File: src/rtl/regfile_dump_pkg.sv
// rtl/regfile_dump_pkg.sv - shared constants and FSM encoding for the register-file dump engine
package regfile_dump_pkg;

    // Register-file address width, shared with the register file itself
    localparam int REG_ADDR_W = 5;

    // Architectural register width
    localparam int DATA_W = 32;

    // Default number of architectural registers walked by a dump
    localparam int NUM_REGS_DEFAULT = 32;

    // Dump sequencer states: READ presents the address, SEND offers the captured word
    typedef enum logic [1:0] {
        ST_IDLE = 2'd0,
        ST_READ = 2'd1,
        ST_SEND = 2'd2,
        ST_FIN  = 2'd3
    } dump_state_t;

    // First register emitted: x0 is hard-wired zero on most cores, so it may be skipped
    function automatic logic [REG_ADDR_W-1:0] first_index(input int skip_x0);
        return (skip_x0 != 0) ? REG_ADDR_W'(1) : '0;
    endfunction

endpackage

File: src/rtl/regfile_dump_if.sv
// rtl/regfile_dump_if.sv - output word stream of the register-file dump engine
interface regfile_dump_if;
    import regfile_dump_pkg::*;

    logic                  out_valid;
    logic                  out_ready;
    logic [DATA_W-1:0]     out_data;
    logic [REG_ADDR_W-1:0] out_index;
    logic                  out_last;

    // Producer side: the dump engine
    modport master (
        output out_valid,
        output out_data,
        output out_index,
        output out_last,
        input  out_ready
    );

    // Consumer side: whoever drains the dump
    modport slave (
        input  out_valid,
        input  out_data,
        input  out_index,
        input  out_last,
        output out_ready
    );

endinterface

File: src/rtl/regfile_dump.sv
// rtl/regfile_dump.sv - walks the register file through its first read port and streams each register out
module regfile_dump
    import regfile_dump_pkg::*;
#(
    parameter int NUM_REGS = NUM_REGS_DEFAULT,
    parameter int SKIP_X0  = 0
) (
    input  logic                  clk,
    input  logic                  reset,
    input  logic                  start,
    input  logic                  abort,
    output logic [REG_ADDR_W-1:0] rf_addr,
    input  logic [DATA_W-1:0]     rf_data,
    regfile_dump_if.master        out_if,
    output logic                  busy,
    output logic                  done
);

    // Index range walked; the terminal compare against LAST_IDX means the
    // index never has to wrap, so plain 5-bit arithmetic is enough.
    localparam logic [REG_ADDR_W-1:0] FIRST_IDX = first_index(SKIP_X0);
    localparam logic [REG_ADDR_W-1:0] LAST_IDX  = REG_ADDR_W'(NUM_REGS - 1);

    dump_state_t           state_q, state_d;
    logic [REG_ADDR_W-1:0] idx_q, idx_d;
    logic [DATA_W-1:0]     data_q, data_d;
    logic [REG_ADDR_W-1:0] oidx_q, oidx_d;
    logic                  last_q, last_d;

    // State, walk index and captured output word; reset clears all of them
    always_ff @(posedge clk) begin
        if (reset) begin
            state_q <= ST_IDLE;
            idx_q   <= '0;
            data_q  <= '0;
            oidx_q  <= '0;
            last_q  <= 1'b0;
        end else begin
            state_q <= state_d;
            idx_q   <= idx_d;
            data_q  <= data_d;
            oidx_q  <= oidx_d;
            last_q  <= last_d;
        end
    end

    // Next-state logic: abort wins over everything outside IDLE, including a handshake
    always_comb begin
        state_d = state_q;
        idx_d   = idx_q;
        data_d  = data_q;
        oidx_d  = oidx_q;
        last_d  = last_q;

        if (abort && (state_q != ST_IDLE)) begin
            state_d = ST_IDLE;
            idx_d   = '0;
        end else begin
            case (state_q)
                ST_IDLE: begin
                    // start and abort together leave the engine idle
                    if (start && !abort) begin
                        state_d = ST_READ;
                        idx_d   = FIRST_IDX;
                    end
                end
                ST_READ: begin
                    // rf_data is combinational from rf_addr, so the word is
                    // captured in the same cycle the address is presented
                    data_d  = rf_data;
                    oidx_d  = idx_q;
                    last_d  = (idx_q == LAST_IDX);
                    state_d = ST_SEND;
                end
                ST_SEND: begin
                    if (out_if.out_ready) begin
                        if (last_q) begin
                            state_d = ST_FIN;
                        end else begin
                            idx_d   = idx_q + REG_ADDR_W'(1);
                            state_d = ST_READ;
                        end
                    end
                end
                ST_FIN: begin
                    state_d = ST_IDLE;
                    idx_d   = '0;
                end
                default: begin
                    state_d = ST_IDLE;
                    idx_d   = '0;
                end
            endcase
        end
    end

    // Outputs are pure state decodes plus the captured word registers
    always_comb begin
        rf_addr          = idx_q;
        busy             = (state_q != ST_IDLE);
        done             = (state_q == ST_FIN);
        out_if.out_valid = (state_q == ST_SEND);
        out_if.out_data  = data_q;
        out_if.out_index = oidx_q;
        out_if.out_last  = last_q;
    end

endmodule

File: src/flat_wrapper.sv
// flat-port wrapper written by rule: the top's interface ports become plain ports
module regfile_dump_flat import regfile_dump_pkg::*;
#(
    parameter int NUM_REGS = NUM_REGS_DEFAULT,
    parameter int SKIP_X0  = 0
)
  (clk, reset, start, abort, rf_addr, rf_data, busy, done, out_if_out_valid, out_if_out_data, out_if_out_index, out_if_out_last, out_if_out_ready);
  regfile_dump_if out_if_i ();
  input  logic clk;
  input  logic reset;
  input  logic start;
  input  logic abort;
  output logic [REG_ADDR_W-1:0] rf_addr;
  input  logic [DATA_W-1:0] rf_data;
  output logic busy;
  output logic done;
  output wire logic [$bits(out_if_i.out_valid)-1:0] out_if_out_valid;
  output wire logic [$bits(out_if_i.out_data)-1:0] out_if_out_data;
  output wire logic [$bits(out_if_i.out_index)-1:0] out_if_out_index;
  output wire logic [$bits(out_if_i.out_last)-1:0] out_if_out_last;
  input wire logic [$bits(out_if_i.out_ready)-1:0] out_if_out_ready;
  assign out_if_out_valid = out_if_i.out_valid;
  assign out_if_out_data = out_if_i.out_data;
  assign out_if_out_index = out_if_i.out_index;
  assign out_if_out_last = out_if_i.out_last;
  assign out_if_i.out_ready = out_if_out_ready;
  regfile_dump #(.NUM_REGS(NUM_REGS), .SKIP_X0(SKIP_X0)) u_core (.clk(clk), .reset(reset), .start(start), .abort(abort), .rf_addr(rf_addr), .rf_data(rf_data), .out_if(out_if_i), .busy(busy), .done(done));
endmodule
File: config.mk
export PLATFORM = asap7
export DESIGN_NAME = regfile_dump_flat
export DESIGN_NICKNAME = d
export VERILOG_FILES = /design/src/rtl/regfile_dump_pkg.sv /design/src/rtl/regfile_dump_if.sv /design/src/rtl/regfile_dump.sv /design/src/flat_wrapper.sv
export SDC_FILE = /design/constraint.sdc
export NUM_CORES = 1
export LEC_CHECK = 0
export ABC_AREA = 1
export BUFFER_PORTS_ARGS = -buffer_cell BUFx2_ASAP7_75t_R
export CORE_ASPECT_RATIO = 1.1
export CORE_MARGIN = 1
export CORE_UTILIZATION = 45
export CORNER = BC
export DETAILED_ROUTE_END_ITERATION = 6
export GPL_TIMING_DRIVEN = 0
export PLACE_DENSITY_LB_ADDON = 0.25
export SKIP_LAST_GASP = 1
export SLEW_MARGIN = 20
export SYNTH_ARGS = -nofsm -noshare
export SYNTH_HDL_FRONTEND = slang
export SYNTH_SLANG_ARGS = --single-unit
export TNS_END_PERCENT = 5
File: constraint.sdc
# times in ps, capacitances in fF
create_clock -name clk -period 170 [get_ports clk]
set_clock_uncertainty 10 [all_clocks]
set_input_delay 42.5 -clock clk [delete_from_list [all_inputs] [get_ports clk]]
set_output_delay 42.5 -clock clk [all_outputs]
set_load 5 [all_outputs]
== After elaboration in Yosys (flattened, before gate mapping) ==
Cells that the tools add are included.
Storage, ports and cells
  output and inout port bits: 46
  flip-flop bits (word level): 45
  input bits: 37
  latch bits: 0
  memory bits (read-only): 0
  word-level logic and storage cells: 32
  memories kept: 0
  bits in writable memories: 0
Cells by class
  eq/ne operators: 7
  bitwise operators: 1
  shift-type cells: 0
  div/mod/pow operators: 0
  multiply operators: 0
  muxes and demuxes: 8
  add/sub/neg operators: 1
  reduce and logical (&&, ||, !) cells: 10
  order comparisons: 0
Operator list (count)
  5-bit 2-to-1 mux: 3
  5-bit case mux with 3 select lines: 1
  2-bit case mux with 4 select lines: 1
  2-bit 2-to-1 mux: 3
  5-bit by 1-bit adder with 5-bit output (second input constant): 1
  5-bit equality test (second input constant): 1
  2-bit equality test (second input constant): 2
  2-bit by 1-bit != test with 1-bit output (second input constant): 2
  2-bit AND reduction: 2
  4-bit AND reduction: 1
  3-bit nonzero test: 1
  2-bit by 1-bit equality test with 1-bit output (second input constant): 1
  1-bit logical AND: 2
  2-bit zero test: 1
  2-bit != test (second input constant): 1
  2-bit nonzero test: 1
  2-bit OR reduction: 1
  1-bit zero test: 1
  1-bit NOT: 1

== Depth between registers and ports, before layout ==
Gate-level depths: netlist of run 1.
  depth in word-level cells: 4
  depth in mapped cells: 7
  mapped depth without buffers: 7

== Worst setup path before layout of run 1 ==
No wires, ideal clock.
  path type: register to register
  start: reg u_core.state_q[0]
  end: reg u_core.idx_q[3] (netlist: u_core.rf_addr[3])
  cell stages (with the launch flop): 8
  data required time: 148.8 ps
  path buffers: 0
  library setup time: 11.2 ps
  arrival: 171.3 ps
  slack: -22.5 ps
  path through: DFFHQNx1 > INVx4 > NOR2x2 > INVx5 > OAI21x1 > NOR2x2 > NAND2x1 > AOI21x1
On the way
  longest elaborated chain between the ends: 3
  elaborated cells on any way between the ends: 12
  those cells by class: eq/ne (5); mux (1); reduce/logical (6)
Ends and longest elaborated chain
  start: declaration: line regfile_dump.sv:24  | dump_state_t state_q, state_d;
  start signal: assignment: line regfile_dump.sv:39  | state_q <= state_d;
  2-bit equality test (*)
  net out_if_out_valid: line flat_wrapper.sv:17  | output wire logic [$bits(out_if_i.out_valid)-1:0] out_if_out_valid;
  2-bit != test (no line) (tied with other cells)
  4-bit AND reduction (no line)
  end signal: assignment: line regfile_dump.sv:40  | idx_q <= idx_d;
  end: declaration: line regfile_dump.sv:25  | logic [REG_ADDR_W-1:0] idx_q, idx_d;
The timed path passes the listed nets; every way through them passes the cells marked *.
A chain may end at the register's enable or synchronous reset.

== Final worst setup path of run 1 ==
  start: reg u_core.state_q[0]
  end: out done
On the way
  longest elaborated chain between the ends: 1
Ends and longest elaborated chain
  2-bit equality test: line regfile_dump.sv:101  | done = (state_q == ST_FIN);
  end: declaration: line flat_wrapper.sv:16  | output logic done;
Every way passes these cells.

==> impl_results.md, run 1 <==
- Status: complete, but fails checks
- Failing checks: negative setup slack
- Leading area contributor after synthesis: DFFHQNx1
- P per Cell Area: 22000 nW/um^2
- Final #Nets: 375
- Peak supply drop: 4.53 mV
- Drc violations: 0
- Slew @ Worst Pin: 48.3 ps
- First-pass GRT wire length: 935 um
- CP arrival: 140 ps
- CTS Buf Count: 5
- I/O Pins: 83
- Cell area after placement: 37.0 sq um
- Pre-CTS WS: -25.0 ps
- RSZ-0062 raised after global routing: true
- WL M2: 221 um
- Slowest cell on the critical path: DFFHQNx2
- Count of final hold-check violations: 0
- M4 Wirelength: 56 um
- Drt total wl: 587 um
- Synthesized flop and latch total: 45
- GRT Util Overall: 7.20%
- M3 wire length: 268 um
- Final Critical Period: 193 ps
- CTS tree: done
- Largest net degree at the start of global routing: 14
- CP delay by family, top: flip-flops
- Post-Synthesis Cells: 233
- Cells on worst reg2reg path: 7
- Die area: 101 sq um
- F_max: 5190 MHz
- Max-slew headroom: 84.9%
- Top-count cell post-synth: OA21x2
- Crit. End Element: output port
- Tot Pwr: 869 uW
- Final setup violation count: 47
- Most common flop cell mapped by yosys: DFFHQNx1
- Async SR Flop Fraction: 0%
- Worst-Skew Late Latency: 41 ps
- Via/cell ratio: 5.54
- Post-synthesis sequential area ratio: 45.0%
- Critical Path Most Common Cell: BUFx3
- CP startpoint kind: register
- Die X-Extent: 9.68 um
- Buffers on Ports: 82
- Avg WL per Cell: 1.47 um
- Main area contributors after synthesis: DFFHQNx1, OA21x2, INVx1, NAND2x1, AOI21x1
- Synth cell count leaders: OA21x2, INVx1, DFFHQNx1
- H-tree lvl count: 2
- Hold Path Depth: 3
- Final instance area: 39.5 sq um
- # diodes: 0
- Initial Util: 47.3%
- Yosys top cell area share: 45.0%
- R2R Path End: u_core.out_if.out_data[24]
- Final period util: 113%
- Max Cap Violations: 0
- DR iter-0 viols: 7
- Hold Crit Start: reset
- Layout cell share with drive strength beyond 1: 60.8%
- ANT nets after route: 0
- Core Region: 61.7 sq um
- Pins Over Slew Limit: 0
- Syn Nets: 270
- Mapped cell area: 29.2 sq um
- Clk root buf: BUFx2
- Synth Area per Inst: 0.125 sq um
- Final worst slack: -22.8 ps
- Final HPWL DP: 446 um
- RePlAce Congestion: 0.511
- Rows: 30
- 1st-pass router iterations: 3
- Leakage: 0.0261 uW
- Die Span Y: 10.4 um
- Filler Cells Inserted: 352
- Worst stage delay on the critical path: 56 ps
- Total grt overflow: 0
- Critical Path RT: 118 ps
- Area Overhead vs Synth: 35.4%
- Total negative slack: -713 ps
- # clock sinks: 45
- CP bufs+invs: 2
- Chain of cells forming the critical path: BUFx3 > NOR2x1 > BUFx3
- Hold EP: u_core.out_if.out_last
- Clock transition at path regs: 32 ps
- CP Max Fanout: 4
- Vias in the first global route: 2190
- CP Class: reg2out
- Clock buffer depth: 2
- Reg-to-Reg Start: u_core.state_q[0]
- Worst min path class: in2reg
- Synth cell types: 19
- Register-to-register setup slack: -19 ps
- Routed vias: 2209
- Ys Warns: 1
-- metrics by stage --
| step | hold slack [ps] | util [%] | instances |
|---|---|---|---|
| final | 8.27 | 64.0 | 399 |
| after global routing | 6.43 | 64.0 | 399 |
| after CTS | 7.46 | 62.5 | 389 |
| after detailed placement | 35.8 | 60.1 | 375 |
| after global placement | 35.8 | 60.1 | 375 |
| after floorplan | 27.2 | - | 233 |
-- power breakdown --
part           leakage (uW)  switching [uW]  internal, uW  total [uW]
combinational        0.0183             122           108         230
clock              0.000391             127          69.0         196
sequential          0.00747            8.52           435         443
total                0.0261             257           612         869
-- layer usage --
layer,global-route usage [%],vias up,part of all wire [%]
M1,-,944,-
M2,14.9,1100,38
M6,0,0,0
M7,0,-,0
M3,13.8,114,46
M4,3.17,51,9.5
M5,3.52,0,7.0
-- cell usage in the layout (no fill, tap or decap), types with 2 or more instances in the layout --
| cell | n |
|---|---|
| INVx1 | 46 |
| DFFHQNx1 | 43 |
| BUFx3 | 16 |
| NAND2x2 | 2 |
| INVx2 | 4 |
| AOI21x1 | 9 |
| BUFx2 | 96 |
| NAND2x1 | 14 |
| OAI21x1 | 7 |
| OA21x2 | 75 |
| NAND3x1 | 2 |
| DFFHQNx2 | 2 |
| NOR2x1 | 7 |
| NOR2x2 | 2 |
| BUFx6f | 4 |
-- tightest hold or removal path: cells and delay by family --
family	cells	cell delay [ps]
AO/OA/AOI/OAI	1	6
buffers and inverters	2	24
-- registers in the layout, indices dropped and copies added (netlist names) --
register                 cells
u_core.out_if.out_last       1
u_core.out_if.out_index      5
u_core.state_q               2
u_core.rf_addr               5
u_core.out_if.out_data      32
-- worst max path at each step --
stage / start / to / slack, ps / cells after the start
after floorplan: u_core.state_q[0] / u_core.rf_addr[0] / -15 / 7
after global placement: u_core.state_q[1] / u_core.out_if.out_data[19] / -24 / 6
after detailed placement: u_core.state_q[1] / u_core.out_if.out_data[23] / -25 / 6
after CTS: u_core.state_q[0] / out_if_out_valid / -24 / 3
after global routing: u_core.state_q[1] / done / -26 / 3
final: u_core.state_q[0] / done / -23 / 3
-- layout make-up --
class / count / area (sq um) / area share (%)
multi-input combinational: 124 / 13.0 / 32.9
inverter: 53 / 2.51 / 6.35
buffer: 11 / 0.948 / 2.40
sequential: 45 / 13.2 / 33.3
timing repair buffer: 98 / 7.52 / 19.0
clock buffer: 8 / 0.627 / 1.59
tap: 60 / 1.75 / 4.43
-- cell families after synthesis --
family / Yosys count / synth area share, %
buffers and inverters: 64 / 11.1
flip-flops: 45 / 45.0
AO/OA/AOI/OAI: 93 / 33.4
AND/OR/NAND/NOR: 31 / 10.5
-- timing repair --
item,4_1_cts,5_1_grt
resized for setup,15,2
hold endpoints to repair,1,0
setup buffers,5,10
hold buffers,1,0
pin swaps,1,1
endpoints found under the setup margin,52,52
Power figures use the tool's default switching activity.
==> run 2, diff against run 1 <==
CAP_MARGIN = 20   (was not set)
CORE_UTILIZATION = 36   (was 45)
CTS_CLUSTER_SIZE = 14   (was not set)
==> run 2 against run 1 <==
The flow still finishes with violations (negative setup slack). Sequential share of layout area rose by 0.12 points. Count of clock-buffer cells in the layout decreased by 2. Worst hold slack lost 0.86 ps. Final cell count is the same. Die area grew 20%. Utilization fell by 14 points. Setup slack got worse by 3.9 ps. Flip-flop and latch count stayed put. Clock power rose by 39%. Non-clock buffer count is 8 lower. Critical path depth stayed put.
==> impl_results.md, run 2 (synthesized netlist as in run 1, its figures left out) <==
- Worst-Skew Late Latency: 41 ps
- Hold Path Depth: 3
- Cells on worst reg2reg path: 7
- Final #Nets: 367
- Max-slew headroom: 78.1%
- Hold slack: 7.42 ps
- Peak supply drop: 8.80 mV
- Die X-Extent: 10.6 um
- Routed vias: 2177
- Critical Path RT: 118 ps
- Drt total wl: 599 um
- First-pass GRT wire length: 1010 um
- Worst min path class: in2reg
- Count of final hold-check violations: 0
- Setup crit end: out_if_out_valid
- CTS Buf Count: 5
- Status: complete, but fails checks
- Register-to-register setup slack: -24 ps
- CTS tree: done
- F_max: 5090 MHz
- Final worst slack: -26.6 ps
- RSZ-0062 raised after global routing: true
- CP Max Fanout: 5
- Clk root buf: BUFx2
- Avg WL per Cell: 1.50 um
- Crit. End Element: output port
- CP arrival: 144 ps
- Via/cell ratio: 5.46
- Die Span Y: 11.4 um
- Final HPWL DP: 465 um
- Max Cap Violations: 0
- DR iter-0 viols: 38
- Largest register FFs: 32
- Drc violations: 0
- Most frequent cells in the layout: BUFx2, OA21x2, INVx1, DFFHQNx1, NAND2x1
- Pre-CTS WS: -25.1 ps
- Layout cell share with drive strength beyond 1: 59.2%
- Buffers on Ports: 82
- Total negative slack: -796 ps
- Area Overhead vs Synth: 34.9%
- RePlAce Congestion: 0.530
- Slew @ Worst Pin: 70.0 ps
- Total grt overflow: 0
- Reg-to-Reg Start: u_core.state_q[1]
- I/O Pins: 83
- Tot Pwr: 939 uW
- Rows: 34
- Cell internal pwr: 665 uW
- Switching Share: 29.2%
- Register share of total power: 47.3%
- Initial Util: 37.2%
- Core Region: 78.3 sq um
- Final setup violation count: 51
- Final Critical Period: 197 ps
- Final period util: 116%
- Power share of the clock group: 29.1%
- Failing checks: negative setup slack
- CP Class: reg2out
- R2R Path End: u_core.out_if.out_data[24]
- Largest net degree at the start of global routing: 16
- Clock buffer depth: 2
- # clock sinks: 45
- 1st-pass router iterations: 3
- CP Launch Point: u_core.state_q[0]
- Leakage: 0.0257 uW
- GRT Util Overall: 6.34%
- Clock transition at path regs: 33 ps
- Sw Pwr: 274 uW
- Pins Over Slew Limit: 0
- Combinational Power Share: 23.6%
- Vias in the first global route: 2244
- ANT nets after route: 0
- Die area: 121 sq um
- P per Cell Area: 23900 nW/um^2
- H-tree lvl count: 2
- # diodes: 0
- CP startpoint kind: register
- Most common cell after layout, fill and taps aside: BUFx2
run 2: changes by cell type in the layout (fill, tap and decap cells not counted), moves of 2 or more:
cell,change
BUFx3,-6
INVx3,+2
BUFx2,-4
INVx2,-2
run 2: cell type report:
class                      count  area [sq um]
clock inverter                 2         0.175
sequential                    45          13.2
buffer                        11         0.977
fill                         457          39.0
multi-input combinational    124          12.9
tap                           68          1.98
timing repair buffer          90          6.82
clock buffer                   6         0.802
inverter                      53          2.51
run 2: metrics by stage:
step	utilization [%]	instances	area (sq um)
after floorplan	-	233	29.3
after CTS	49.9	397	39.1
final	50.2	399	39.4
after detailed placement	47.6	383	37.3
after global routing	50.2	399	39.4
after global placement	47.6	383	37.3
run 2: worst min path at each step:
stage | startpoint | to | slack (ps)
floorplan | reset | u_core.out_if.out_last | 27
global placement | u_core.out_if.out_index[2] | u_core.out_if.out_index[2] | 36
global route | reset | u_core.out_if.out_last | 6
CTS | reset | u_core.out_if.out_last | 7
detailed placement | u_core.out_if.out_data[3] | u_core.out_if.out_data[3] | 36
finish | reset | u_core.out_if.out_last | 7
run 2: worst max-delay path, cell delays in order, from the launching register on:
cell	delay [ps]
DFFHQNx2	59
INVx4	10
NOR2x2	14
BUFx6f	19
run 2: timing repair:
item                                   CTS  global route
setup buffers                            5             2
setup endpoints to repair               52            58
hold buffers                             1             0
gates resized for setup                 13             6
pin swaps                                1             1
endpoints found under the hold margin    1             0
run 2: power by group through the flow:
stage          Clock [uW]  Sequential [uW]  Combinational [uW]
2_1_floorplan           0              459                 154
3_3_place_gp            0              460                 209
3_5_place_dp            0              460                 210
4_1_cts               277              444                 221
5_1_grt               286              445                 232
6_report              273              444                 222
run 2: routing by layer:
layer  wire length [um]  part of all wire (%)  global-route usage, %
M7                    0                     0                      0
M6                    0                     0                      0
M5                   39                   6.5                   2.71
M4                   50                   8.3                   2.56
M3                  256                    43                   11.8
M2                  253                    42                   14.1
==> run 3, diff against run 2 <==
CORE_MARGIN = 1.2   (was 1)
==> run 3 against run 2 <==
The flow still finishes with violations (negative setup slack). Sequential power barely moved. Via count rose by 1.3%. Die area rose by 7.4%. Final cell count fell by 0.25%. First-iteration DRC count rose by 58%. Clock power fell by 5%. Highest routed layer unchanged. Combinational power fell by 2%. Flip-flop and latch count did not move. Sequential share of layout area rose by 0.099 points. Largest power group unchanged. Critical path depth did not move. Setup slack improved by 2.7 ps. Non-clock buffer count fell by 1.
==> impl_results.md, run 3 (synthesized netlist as in run 1, its figures left out) <==
- 1st-pass router iterations: 2
- M3 Track Usage GR: 10.7%
- Largest net degree at the start of global routing: 14
- Max-slew headroom: 77.2%
- Sequential cell area: 13.2 sq um
- Die X-Extent: 11.0 um
- Final Critical Period: 194 ps
- ANT nets after route: 0
- CP arrival: 141 ps
- F_max: 5160 MHz
- Core Region: 78.3 sq um
- Routed vias: 2206
- Slowest cell on the critical path: DFFHQNx2
- Critical Path RT: 118 ps
- Crit. End Element: output port
- Final setup violation count: 52
- Initial Util: 37.2%
- Die Span Y: 11.8 um
- Layout cell share with drive strength beyond 1: 59.4%
- Total grt overflow: 0
- Largest register FFs: 32
- Worst min path class: in2reg
- H-tree lvl count: 2
- CP Max Fanout: 4
- Multi-input logic area: 12.9 sq um
- # diodes: 0
- CTS Buf Count: 5
- Worst stage delay on the critical path: 56 ps
- Clock buffer depth: 2
- Core Util, Final: 50.1%
- Final #Nets: 366
- RSZ-0062 raised after global routing: true
- Via/cell ratio: 5.54
- Grt M4 use: 2.26%
- Drc violations: 0
- Critical Path Most Common Cell: BUFx3
- Area Overhead vs Synth: 34.5%
- Rows: 34
- Count of final hold-check violations: 0
- Most common cell after layout, fill and taps aside: BUFx2
- Drt total wl: 623 um
- CP delay by family, top: flip-flops
- Peak supply drop: 5.26 mV
- # clock sinks: 45
- Die area: 130 sq um
- Buffers on Ports: 82
- Failing checks: negative setup slack
- Pins Over Slew Limit: 0
- DR iter-0 viols: 60
- CP Class: reg2out
- Final worst slack: -23.9 ps
- P per Cell Area: 23500 nW/um^2
- Status: complete, but fails checks
- Max Cap Violations: 0
- CP startpoint kind: register
- GRT Util Overall: 5.95%
- M2 Use GR: 13.2%
- GRT busiest layer: M2
- Final HPWL DP: 484 um
- CTS tree: done
- I/O Pins: 83
- Vias in the first global route: 2149
- Chain of cells forming the critical path: BUFx3 > NOR2x1 > BUFx3
- Slew @ Worst Pin: 73.1 ps
- Worst-Skew Late Latency: 40 ps
- First-pass GRT wire length: 1000 um
- CP bufs+invs: 2
- Final period util: 114%
- Filler Cells Inserted: 466
- Most frequent cells in the layout: BUFx2, OA21x2, INVx1, DFFHQNx1, NAND2x1
- Clock transition at path regs: 30 ps
- Leakage: 0.0257 uW
- Clk root buf: BUFx2
- RePlAce Congestion: 0.535
- Hold slack: 8.35 ps
- Avg WL per Cell: 1.57 um
run 3: cell types whose count changed in the layout (fill, tap and decap cells not counted):
cell,previous run,this run
INVx2,2,4
BUFx6f,4,5
BUFx2,92,94
INVx1,47,46
BUFx3,10,7
BUFx12,0,2
INVx5,2,1
BUFx24,1,0
INVx3,3,1
run 3: per-layer routing:
layer	routed length, um	vias up
M7	0	-
M6	0	0
M5	51	0
M4	43	48
M3	263	119
M2	264	1113
M1	-	926
run 3: timing repair:
action / in CTS / in global routing
pin swaps: 1 / 0
endpoints found under the setup margin: 52 / 54
setup buffers: 4 / 2
hold buffers: 1 / 0
resized for setup: 15 / 4
hold endpoints to repair: 1 / 0
run 3: final cells by class:
cell class / instances / share of cell area, %
repair buffers: 89 / 17.4
clock buffers: 8 / 2.30
flip-flops and latches: 45 / 33.5
plain buffers: 11 / 2.42
well taps: 68 / 5.05
multi-input cells: 124 / 33.0
inverters: 53 / 6.39
run 3: final timing paths:
kind	end	slack, ps	start	cells past startpoint
worst max-delay path	done	-24	u_core.state_q[0]	3
worst min-delay path	u_core.out_if.out_last	8	reset	3
worst max register to register	u_core.out_if.out_data[22]	-21	u_core.state_q[0]	7
worst min register to register	u_core.out_if.out_data[18]	37	u_core.out_if.out_data[18]	2
run 3: worst register-to-register path: cells and delay by family, from the launching register on:
family	cells	stage delay [ps]
DFF	1	55
buffers and inverters	3	54
AOI/OAI and AO/OA	2	34
and+or+nand+nor	2	31
run 3: metrics by stage:
step / instances / setup WS (ps) / power [uW] / cell area (sq um) / setup TNS (ps)
finish: 398 / -23.9 / 921 / 39.2 / -827
global route: 398 / -30.7 / 947 / 39.2 / -1176
CTS: 396 / -24.1 / 925 / 39.0 / -839
detailed placement: 383 / -24.1 / 670 / 37.3 / -866
global placement: 383 / -24.0 / 669 / 37.3 / -867
floorplan: 233 / -14.5 / 613 / 29.3 / -350
run 3: power breakdown:
part / internal (uW) / leakage [uW] / total (uW) / switching [uW]
Clock: 127 / 0.000718 / 259 / 132
Combinational: 98.6 / 0.0175 / 218 / 120
Sequential: 435 / 0.00747 / 443 / 8.48
